==> src/rtl/popcount_pkg.sv <==
// -----------------------------------------------------------------------------
// popcount_pkg
// Shared definitions for the sequential word popcount block:
//   state_e : controller states (IDLE, RUN, DONE)
//   clog2   : ceiling log2, used to size the count and chunk-index registers
// -----------------------------------------------------------------------------
package popcount_pkg;

   typedef enum logic [1:0] {
      IDLE = 2'd0,
      RUN  = 2'd1,
      DONE = 2'd2
   } state_e;

   // Smallest r such that 2**r >= value. Returns 0 for value <= 1.
   function automatic int clog2(input int value);
      int result;
      result = 0;
      for (int i = 0; i < 31; i++) begin
         if ((1 << i) < value) begin
            result = i + 1;
         end
      end
      return result;
   endfunction

endpackage

==> src/rtl/popcount8.sv <==
// -----------------------------------------------------------------------------
// popcount8
// Combinational population count of one byte.
// Ports:
//   data_i  [7:0] : byte to count
//   count_o [3:0] : number of set bits in data_i (0..8)
// -----------------------------------------------------------------------------
module popcount8 (
   input  logic [7:0] data_i,
   output logic [3:0] count_o
);

   always_comb begin
      count_o = 4'd0;
      for (int i = 0; i < 8; i++) begin
         count_o = count_o + {3'd0, data_i[i]};
      end
   end

endmodule

==> src/rtl/popcount_word_seq.sv <==
// -----------------------------------------------------------------------------
// popcount_word_seq
// Multi-cycle population counter for WIDTH-bit words. One shared popcount8
// unit processes one byte per cycle, LSB byte first, accumulating the partial
// counts. Both sides use valid/ready handshakes.
//
// Handshake rule (both sides): a transfer happens on a rising CLK edge where
// valid and ready are both high. The sender holds valid and data stable until
// the transfer; ready never depends on valid.
//
// Ports:
//   CLK         : clock, all state updates on the rising edge
//   ASYNCRESETN : asynchronous active-low reset
//   I [WIDTH]   : input word, sampled only on an input handshake
//   I_VALID     : producer has a word
//   I_READY     : block can accept a word (high only in IDLE)
//   O [CW]      : population count of the last accepted word
//   O_VALID     : O holds a completed result (high only in DONE)
//   O_READY     : consumer takes the result
//   BUSY        : high whenever the controller is not IDLE
// -----------------------------------------------------------------------------
module popcount_word_seq
   import popcount_pkg::*;
#(
   parameter  int WIDTH  = 32,
   localparam int NCHUNK = WIDTH / 8,
   localparam int CW     = clog2(WIDTH + 1)
) (
   input  logic             CLK,
   input  logic             ASYNCRESETN,
   input  logic [WIDTH-1:0] I,
   input  logic             I_VALID,
   output logic             I_READY,
   output logic [CW-1:0]    O,
   output logic             O_VALID,
   input  logic             O_READY,
   output logic             BUSY
);

   // A single-chunk word still needs a 1-bit index register.
   localparam int IW = (NCHUNK > 1) ? clog2(NCHUNK) : 1;
   localparam logic [IW-1:0] LAST_IDX = IW'(NCHUNK - 1);

   if (((WIDTH % 8) != 0) || (WIDTH < 8)) begin : g_width_check
      $error("popcount_word_seq: WIDTH must be a multiple of 8 and >= 8");
   end

   state_e           state_q, state_d;
   logic [WIDTH-1:0] shift_q, shift_d;
   logic [IW-1:0]    idx_q,   idx_d;
   logic [CW-1:0]    acc_q,   acc_d;
   logic [CW-1:0]    o_q,     o_d;
   logic [3:0]       chunk_cnt;
   logic [CW-1:0]    sum;

   popcount8 u_popcount8 (
      .data_i  (shift_q[7:0]),
      .count_o (chunk_cnt)
   );

   // Max total is WIDTH < 2**CW, so this add can never wrap.
   assign sum = acc_q + CW'(chunk_cnt);

   always_comb begin
      state_d = state_q;
      shift_d = shift_q;
      idx_d   = idx_q;
      acc_d   = acc_q;
      o_d     = o_q;
      case (state_q)
         IDLE: begin
            if (I_VALID) begin
               shift_d = I;
               acc_d   = '0;
               idx_d   = '0;
               state_d = RUN;
            end
         end
         RUN: begin
            acc_d   = sum;
            shift_d = shift_q >> 8;
            idx_d   = idx_q + IW'(1);
            // The last chunk's sum goes straight to O on the same edge.
            if (idx_q == LAST_IDX) begin
               o_d     = sum;
               state_d = DONE;
            end
         end
         DONE: begin
            if (O_READY) begin
               state_d = IDLE;
            end
         end
         default: state_d = IDLE;
      endcase
   end

   always_ff @(posedge CLK or negedge ASYNCRESETN) begin
      if (!ASYNCRESETN) begin
         state_q <= IDLE;
         shift_q <= '0;
         idx_q   <= '0;
         acc_q   <= '0;
         o_q     <= '0;
      end else begin
         state_q <= state_d;
         shift_q <= shift_d;
         idx_q   <= idx_d;
         acc_q   <= acc_d;
         o_q     <= o_d;
      end
   end

   assign I_READY = (state_q == IDLE);
   assign O_VALID = (state_q == DONE);
   assign BUSY    = (state_q != IDLE);
   assign O       = o_q;

endmodule

==> config.mk <==
export PLATFORM = ihp-sg13g2
export DESIGN_NAME = popcount_word_seq
export DESIGN_NICKNAME = d
export VERILOG_FILES = /design/src/rtl/popcount_pkg.sv /design/src/rtl/popcount8.sv /design/src/rtl/popcount_word_seq.sv
export SDC_FILE = /design/constraint.sdc
export NUM_CORES = 1
export LEC_CHECK = 0
export CAP_MARGIN = 20
export CORE_ASPECT_RATIO = 0.5
export CORE_MARGIN = 22
export CORE_UTILIZATION = 60
export DETAILED_ROUTE_END_ITERATION = 16
export DONT_BUFFER_PORTS = 1
export HOLD_SLACK_MARGIN = 0.08
export PLACE_DENSITY = 0.88
export SYNTH_ARGS = -nofsm -noshare
export SYNTH_HDL_FRONTEND = slang
export SYNTH_SLANG_ARGS = --single-unit
==> constraint.sdc <==
create_clock -name CLK -period 3 [get_ports CLK]
set_input_delay 0.15 -clock CLK [delete_from_list [all_inputs] [get_ports CLK]]
set_output_delay 0.15 -clock CLK [all_outputs]
set_load 0.05 [all_outputs]
==> run summary, run 1 <==
### Floorplan
* total number of placement rows: 17
* floorplan die width: 176 µm
* effective utilization at floorplan: 61.7%
* Core Region: 0.00842 mm²
* DIE HEIGHT: 110 µm
* count of inserted tapcells: 0
* top-level port count: 45
* die footprint: 0.0193 mm²

### Timing
* setup repair after global routing missed its margin: no
* Setup TNS: 0 ns
* normalized max-slew margin: 80.7%
* pins over their fanout limit: 0
* period utilisation layout: 71.5%
* clock period minus worst slack: 2.14 ns
* transition time at the pin with the least slew margin: 0.484 ns
* Worst Clk Skew: 0.00589 ns
* Peak Freq: 467 MHz
* final-layout worst hold slack: 0.119 ns
* number of failing hold endpoints at the final stage: 0
* final setup violation count: 0
* max-slew violation count: 0

### Yosys
* count of cell types in the netlist: 32
* sequential fraction of the synthesis area: 45.3%
* predominant post-synthesis flop cell: dfrbpq_1
* Synth Area per Inst: 15.2 µm²
* top cells by count, synth: dfrbpq_1, nand2_1, o21ai_1
* YS warnings: 1
* portion of synthesized cell area occupied by the leading cell type: 45.3%
* number of instances in the synthesized netlist: 342
* largest cells by area after synthesis: dfrbpq_1, o21ai_1, nand2_1, a21oi_1, and2_1
* summed instance area of the synthesized netlist: 0.00519 mm²
* Synth Net Count: 378
* number of storage elements in the synthesis netlist: 48
* biggest area consumer among synthesized cells: dfrbpq_1

### Setup path
* Worst Path Arrival: 2.24 ns
* kind of start point of the critical path: register
* kind of end point of the critical path: register
* cell type of the slowest stage on the worst timing path: dfrbpq_1
* class of the most critical setup path: reg -> reg
* crit path cell chain: buf_1, xnor2_1, a221oi_1, or4_1, a21o_1, o21ai_1, a22oi_1, o21ai_1, a21oi_2, a221oi_1, nand3_1
* largest driver fanout on the critical path: 8
* combined buffer and inverter count along the critical path: 1
* Top delay family on crit path: compound AO/OA/AOI/OAI gates
* largest stage delay on the critical path: 0.23 ns
* Crit path required time: 3.10 ns

### Finish
* fill cell count: 378
* synth-to-layout area growth: 11.2%
* net total in the final layout: 428
* antenna diode count: 0
* Post-Route Utilization: 68.6%
* share of post-route cells with drive strength above 1: 4.10%

### GRT
* first-pass GRT wire length: 16300 µm
* pin count of the biggest net entering global routing: 49
* antenna violations before repair: 0
* total global-route track usage: 7.34%
* total congestion overflow after global routing: 0
* via count of the first global-routing pass: 2607

### CTS
* buffers from clock root to sink, at most: 2
* clock buffers created by TritonCTS: 9
* post_cts resized: 0
* root buffer selected by CTS: buf_4
* TritonCTS clock tree: built
* level count of the clock H-tree: 3
* source-to-sink clock delay at the later pin of the worst-skew pair: 0.23 ns
* CTS clock-pin slew for the worst setup and hold paths: 0.05 ns
* TritonCTS sink count: 48

### Run
* total of max-cap violations: 0

### Route
* Routed Wire Length: 10300 µm
* final antenna-violating net count: 0
* total DRC errors in the routed layout: 0
* router iterations before antenna repair: 4
* first-iteration detailed-routing DRC count: 217
* vias post-DR: 2721
* average vias per placed instance: 6.98
* WL/cell: 26.5 µm

### Outcome
* outcome: finished clean

### Placed design
* gp weighted congestion: 0.526
* half-perimeter wire length of the detailed placement result: 7250 µm
* count of input and output buffers: 0

### Hold path
* Hold Crit Class: in -> reg

## state kept, by name, summed over array words and instances (netlist names)
register  flops
shift_q      32
O             6
acc_q         6
idx_q         2
state_q       2
## logic make-up (layout without fill, tap and decap cells)
family	count (synthesis)	in the layout	synth area share (%)
and+or+nand+nor	134	134	22.3
AOI/OAI and AO/OA	103	103	19.3
DFF	48	48	45.3
buffers and inverters	34	82	5.97
xor gates and xnor gates	14	14	3.91
muxes	9	9	3.25
## through the flow
stage | worst slack [ns] | instances | instance area (µm²)
after global placement | 1.09 | 345 | 5130
after floorplan | 1.29 | 342 | 5190
after detailed placement | 0.946 | 345 | 5130
after global routing | 0.690 | 390 | 5780
final | 0.856 | 390 | 5780
after CTS | 0.912 | 382 | 5720
## area by class of cell
class                      instances  area (µm²)  area share [%]
clock buffer                       9         131            2.26
inverter                          12        65.3            1.13
multi-input combinational        260        2530            43.8
sequential                        48        2350            40.7
timing repair buffer              61         697            12.1
## placed cells by master, fill, tap and decap left out
| master | instances |
|---|---|
| and3_1 | 1 |
| or3_1 | 2 |
| a221oi_1 | 4 |
| dfrbpq_1 | 48 |
| xnor2_1 | 11 |
| buf_4 | 9 |
| xor2_1 | 3 |
| nand3b_1 | 1 |
| a21o_1 | 4 |
| a21oi_1 | 33 |
| buf_1 | 33 |
| mux2_2 | 3 |
| nand3_1 | 12 |
| nand4_1 | 3 |
| nand2b_1 | 3 |
| nor2b_1 | 5 |
| inv_1 | 12 |
| or2_2 | 2 |
| nand2_1 | 48 |
| or2_1 | 1 |
| nor3_1 | 7 |
| and2_1 | 23 |
| o21ai_1 | 47 |
| nor2_1 | 19 |
| and4_1 | 2 |
| mux2_1 | 6 |
| dlygate4sd3_1 | 28 |
| a22oi_1 | 13 |
| or4_1 | 5 |
| a21oi_2 | 2 |
## per-layer routing
metal / global-route usage [%] / up-vias / wire length [µm]
Metal2: 19.4 / 1249 / 5330
Metal3: 10.4 / 144 / 4190
Metal4: 0.853 / 4 / 787
Metal1: - / 1324 / -
Metal5: 0 / - / 30
## worst paths after layout
check,from,end,slack [ns],cells after the start
setup / recovery,shift_q[2],O[5],0.86,11
hold / removal,I[29],shift_q[29],0.12,2
setup reg to reg,shift_q[2],O[5],0.86,11
hold reg to reg,shift_q[17],shift_q[17],0.29,2
max in group asynchronous,ASYNCRESETN,shift_q[26],1.81,4
min in group asynchronous,ASYNCRESETN,shift_q[9],0.65,2
## timing repair
item	CTS	global route
setup endpoints to repair	0	0
setup buffers	0	0
endpoints found under the hold margin	75	0
hold buffers	28	0
Power of run 1 is left out: the tool's default activity adds up to more than one toggle a clock period on the data nets, which glitch-free logic cannot reach.
==> run 2, diff against run 1 <==
- clock period: 3 -> 2.2 ns (I/O delays scaled with it)
==> run summary, run 2 (synthesis results as in run 1) <==
### Outcome
* outcome: finished clean, unchanged

### GRT
* pin count of the biggest net entering global routing: 49, unchanged
* total congestion overflow after global routing: 0, unchanged
* first-pass GRT wire length: 15700 µm, was 16300 µm
* total global-route track usage: 6.97%, was 7.34%
* via count of the first global-routing pass: 2545, was 2607
* antenna violations before repair: 0, unchanged

### Setup path
* class of the most critical setup path: reg -> reg, unchanged
* kind of end point of the critical path: register, unchanged
* cell type of the slowest stage on the worst timing path: dfrbpq_1, unchanged
* Crit path required time: 2.30 ns, was 3.10 ns
* combined buffer and inverter count along the critical path: 0, was 1
* Worst Path Arrival: 2.18 ns, was 2.24 ns
* largest stage delay on the critical path: 0.26 ns, was 0.23 ns
* largest driver fanout on the critical path: 8, unchanged
* critical path's most frequent cell: xnor2_1
* Top delay family on crit path: compound AO/OA/AOI/OAI gates, unchanged
* kind of start point of the critical path: register, unchanged
* crit path cell chain: xnor2_1, xnor2_1, mux2_2, a221oi_1, o21ai_1, a22oi_1, nand2_1, a21oi_2, or4_1, nand4_1, was buf_1, xnor2_1, a221oi_1, or4_1, a21o_1, o21ai_1, a22oi_1, o21ai_1, a21oi_2, a221oi_1, nand3_1

### Route
* top metal layer carrying routed signals: Metal4, was Metal5
* first-iteration detailed-routing DRC count: 194, was 217
* average vias per placed instance: 6.73, was 6.98
* final antenna-violating net count: 0, unchanged
* Routed Wire Length: 9980 µm, was 10300 µm
* router iterations before antenna repair: 4, unchanged
* routed length on Metal2: 5230 µm, was 5330 µm
* vias post-DR: 2653, was 2721
* detailed-routed wire length on Metal3: 4090 µm, was 4190 µm
* Metal4 routed wirelength: 666 µm, was 787 µm
* WL/cell: 25.3 µm, was 26.5 µm
* total DRC errors in the routed layout: 0, unchanged

### CTS
* buffers from clock root to sink, at most: 2, unchanged
* source-to-sink clock delay at the later pin of the worst-skew pair: 0.23 ns, about the same
* clock buffers created by TritonCTS: 9, unchanged
* post_cts resized: 0, unchanged
* CTS clock-pin slew for the worst setup and hold paths: 0.05 ns, about the same
* TritonCTS clock tree: built, unchanged
* level count of the clock H-tree: 3, unchanged
* root buffer selected by CTS: buf_4, unchanged
* TritonCTS sink count: 48, unchanged

### Placed design
* count of input and output buffers: 0, unchanged
* half-perimeter wire length of the detailed placement result: 7120 µm, was 7250 µm
* gp weighted congestion: 0.521, was 0.526

### Timing
* number of failing hold endpoints at the final stage: 0, unchanged
* final-layout worst hold slack: 0.0967 ns, was 0.119 ns
* final setup violation count: 0, unchanged
* period utilisation layout: 94.4%, was 71.5%
* Worst Clk Skew: 0.00542 ns, was 0.00589 ns
* clock period minus worst slack: 2.08 ns, was 2.14 ns
* pins over their fanout limit: 0, unchanged
* Peak Freq: 482 MHz, was 467 MHz
* setup repair after global routing missed its margin: no, unchanged
* max-slew violation count: 0, unchanged
* transition time at the pin with the least slew margin: 0.486 ns, was 0.484 ns
* Setup TNS: 0 ns, unchanged
* normalized max-slew margin: 80.6%, was 80.7%

### Finish
* most used cells in the layout excluding fill and tap cells: dfrbpq_1, nand2_1, o21ai_1, unchanged
* antenna diode count: 0, unchanged
* top register by number of flip-flops: shift_q, unchanged
* net total in the final layout: 432, was 428
* synth-to-layout area growth: 12.2%, was 11.2%
* fill cell count: 352, was 378
* share of post-route cells with drive strength above 1: 4.31%, was 4.10%
* number of flip-flops under the largest register name: 32, unchanged

### Run
* total of max-cap violations: 0, unchanged

### Floorplan
* effective utilization at floorplan: 61.7%, unchanged
* total number of placement rows: 17, unchanged
* top-level port count: 45, unchanged
* Core Region: 0.00842 mm², unchanged
* die footprint: 0.0193 mm², unchanged
* floorplan die width: 176 µm, unchanged
* DIE HEIGHT: 110 µm, unchanged
* count of inserted tapcells: 0, unchanged

### Hold path
* Hold Crit Class: in -> reg, unchanged

==> run 2: cell count changes in the layout (fill, tap and decap cells not counted) <==
cell,change
buf_2,+1
buf_1,+1
dlygate4sd3_1,+2
==> run 2: per-layer routing <==
| metal | vias to the layer above | global-route usage, % |
|---|---|---|
| Metal3 | 107 | 10.0 |
| Metal2 | 1210 | 18.7 |
| Metal1 | 1336 | - |
| Metal4 | 0 | 0.308 |
| Metal5 | - | 0 |
==> run 2: repair_timing <==
item | CTS | global route
setup buffers | 0 | 3
hold endpoints to repair | 77 | 0
endpoints found under the setup margin | 0 | 2
hold buffers | 30 | 0
==> run 2: per-stage QoR <==
step | utilization (%) | setup slack, ns | instances | cell area [µm²]
global route | 69.2 | 0.00356 | 394 | 5830
detailed placement | 60.9 | 0.167 | 345 | 5130
CTS | 68.3 | 0.164 | 384 | 5750
finish | 69.2 | 0.123 | 394 | 5830
global placement | 60.9 | 0.351 | 345 | 5130
floorplan | - | 0.486 | 342 | 5190
==> run 2: layout make-up <==
cell class | instances | area, µm² | share of cell area, %
Multi-Input combinational cell | 260 | 2530 | 43.5
Inverter | 12 | 65.3 | 1.12
Timing Repair Buffer | 65 | 746 | 12.8
Clock buffer | 9 | 131 | 2.24
Sequential cell | 48 | 2350 | 40.4
==> run 2: path summary, 6_finish.rpt <==
| kind | from | endpoint | slack, ns | depth (start not counted) |
|---|---|---|---|---|
| min in group asynchronous | ASYNCRESETN | shift_q[18] | 0.57 | 2 |
| max reg2reg | shift_q[6] | acc_q[5] | 0.12 | 10 |
| max | shift_q[6] | acc_q[5] | 0.12 | 10 |
| min reg2reg | shift_q[20] | shift_q[20] | 0.29 | 2 |
| max in group asynchronous | ASYNCRESETN | shift_q[25] | 1.07 | 4 |
| min | I[7] | shift_q[7] | 0.1 | 3 |
==> run 2: tightest hold or removal path: stages <==
cell	delay, ns
mux2_1	0.08
nor2_1	0.04
a21oi_1	0.04
Power of run 2 is left out for the same reason.
==> run 3, diff against run 2 <==
- CORE_UTILIZATION: 60 -> 45
- HOLD_SLACK_MARGIN: 0.08 -> unset
- PLACE_DENSITY: 0.88 -> 0.7
- SETUP_SLACK_MARGIN: unset -> 0.15
==> run summary, run 3 (synthesis results as in run 1) <==
### Finish
* most used cells in the layout excluding fill and tap cells: dfrbpq_1, nand2_1, o21ai_1, unchanged
* number of flip-flops under the largest register name: 32, unchanged
* antenna diode count: 0, unchanged
* net total in the final layout: 398, was 432
* final standard cell area without fillers: 0.00540 mm², was 0.00583 mm²
* share of post-route cells with drive strength above 1: 5.83%, was 4.31%
* synth-to-layout area growth: 3.88%, was 12.2%
* top register by number of flip-flops: shift_q, unchanged

### CTS
* clock buffers created by TritonCTS: 9, unchanged
* source-to-sink clock delay at the later pin of the worst-skew pair: 0.17 ns, was 0.23 ns
* buffers from clock root to sink, at most: 2, unchanged
* level count of the clock H-tree: 3, unchanged
* post_cts resized: 0, unchanged
* CTS clock-pin slew for the worst setup and hold paths: 0.03 ns, was 0.05 ns
* TritonCTS sink count: 48, unchanged
* TritonCTS clock tree: built, unchanged
* root buffer selected by CTS: buf_8, was buf_4

### Route
* WL/cell: 25.6 µm, was 25.3 µm
* total DRC errors in the routed layout: 0, unchanged
* vias post-DR: 2368, was 2653
* first-iteration detailed-routing DRC count: 137, was 194
* Routed Wire Length: 9220 µm, was 9980 µm
* router iterations before antenna repair: 4, unchanged
* final antenna-violating net count: 0, unchanged
* average vias per placed instance: 6.58, was 6.73

### Floorplan
* floorplan die width: 196 µm, was 176 µm
* effective utilization at floorplan: 47.7%, was 61.7%
* top-level port count: 45, unchanged
* die footprint: 0.0235 mm², was 0.0193 mm²
* DIE HEIGHT: 120 µm, was 110 µm
* total number of placement rows: 19, was 17
* Core Region: 0.0109 mm², was 0.00842 mm²
* count of inserted tapcells: 0, unchanged

### Setup path
* largest driver fanout on the critical path: 8, unchanged
* largest stage delay on the critical path: 0.26 ns, about the same
* reg-to-reg critical path endpoint: O[5], was acc_q[5]
* number of cell instances on the worst register-to-register path: 11, was 10
* kind of start point of the critical path: register, unchanged
* class of the most critical setup path: reg -> reg, unchanged
* crit path cell chain: xnor2_1, xnor2_1, xnor2_1, buf_2, o21ai_1, a22oi_1, buf_2, o21ai_1, a21oi_2, a221oi_1, nand3_1, was xnor2_1, xnor2_1, mux2_2, a221oi_1, o21ai_1, a22oi_1, nand2_1, a21oi_2, or4_1, nand4_1
* Worst Path Arrival: 1.96 ns, was 2.18 ns
* kind of end point of the critical path: register, unchanged
* cell type of the slowest stage on the worst timing path: dfrbpq_1, unchanged
* Reg2Reg Setup Slack: 0.29 ns, was 0.12 ns
* critical path's most frequent cell: xnor2_1, unchanged
* Top delay family on crit path: compound AO/OA/AOI/OAI gates, unchanged
* startpoint of the worst register-to-register path: shift_q[0], was shift_q[6]
* combined buffer and inverter count along the critical path: 2, was 0
* Crit path required time: 2.24 ns, was 2.30 ns

### GRT
* antenna violations before repair: 0, unchanged
* pin count of the biggest net entering global routing: 49, unchanged
* total global-route track usage: 5.35%, was 6.97%
* via count of the first global-routing pass: 2417, was 2545
* first-pass GRT wire length: 14700 µm, was 15700 µm
* total congestion overflow after global routing: 0, unchanged

### Timing
* max-slew violation count: 0, unchanged
* Worst Clk Skew: 0.00234 ns, was 0.00542 ns
* pins over their fanout limit: 0, unchanged
* period utilisation layout: 86.9%, was 94.4%
* clock period minus worst slack: 1.91 ns, was 2.08 ns
* number of failing hold endpoints at the final stage: 0, unchanged
* normalized max-slew margin: 80.5%, was 80.6%
* transition time at the pin with the least slew margin: 0.489 ns, was 0.486 ns
* final setup violation count: 0, unchanged
* Peak Freq: 523 MHz, was 482 MHz
* final-layout worst hold slack: 0.0409 ns, was 0.0967 ns
* Setup TNS: 0 ns, unchanged
* setup repair after global routing missed its margin: no, unchanged

### Run
* total of max-cap violations: 0, unchanged

### Placed design
* count of input and output buffers: 0, unchanged
* half-perimeter wire length of the detailed placement result: 7170 µm, was 7120 µm
* Area after DPL: 0.00515 mm², was 0.00513 mm²
* gp weighted congestion: 0.517, was 0.521

### Hold path
* Hold Crit Class: in -> async, was in -> reg

### Outcome
* outcome: finished clean, unchanged

[run 3: cell count changes in the layout (fill, tap and decap cells not counted)]
| cell | before | now |
|---|---|---|
| buf_4 | 9 | 0 |
| buf_2 | 1 | 5 |
| buf_8 | 0 | 9 |
| buf_1 | 34 | 26 |
| dlygate4sd3_1 | 30 | 0 |
[run 3: metal layers]
metal / up-vias / global-route usage, % / wire (µm)
Metal1: 1265 / - / -
Metal2: 1067 / 13.5 / 5060
Metal3: 36 / 8.52 / 4030
Metal4: 0 / 0 / 129
Metal5: - / 0 / 0
[run 3: what timing repair did]
item | in CTS | in global routing
endpoints found under the hold margin | 0 | 0
hold buffers | 0 | 0
setup buffers | 0 | 4
endpoints found under the setup margin | 0 | 6
[run 3: how the worst max path moves through the flow]
stage                    start   end  slack (ns)  depth (start not counted)
detailed placement  shift_q[0]  O[5]        0.24                         10
finish              shift_q[0]  O[5]        0.29                         11
global route        shift_q[0]  O[5]        0.16                         11
floorplan           shift_q[1]  O[3]        0.49                         12
global placement    shift_q[0]  O[3]        0.32                         10
CTS                 shift_q[0]  O[5]        0.22                         10
[run 3: area by class of cell]
cell class | count | area [µm²]
repair buffers | 31 | 234
flip-flops and latches | 48 | 2350
clock buffers | 9 | 212
multi-input cells | 260 | 2530
inverters | 12 | 65.3
fillers | 638 | 5500
[run 3: per-stage QoR]
step	util, %	setup slack, ns	cells
global placement	47.3	0.324	347
detailed placement	47.3	0.240	347
finish	49.5	0.287	360
global route	49.5	0.165	360
CTS	49.2	0.225	356
floorplan	-	0.486	342
[run 3: worst reg2reg max path: cells and delay by family, from the launching register on]
family / cells / stage delay (ns)
simple gates: 1 / 0.11
flops: 1 / 0.26
buf+inv: 2 / 0.25
xor+xnor: 3 / 0.56
compound gates: 5 / 0.61
Power of run 3 is left out for the same reason.
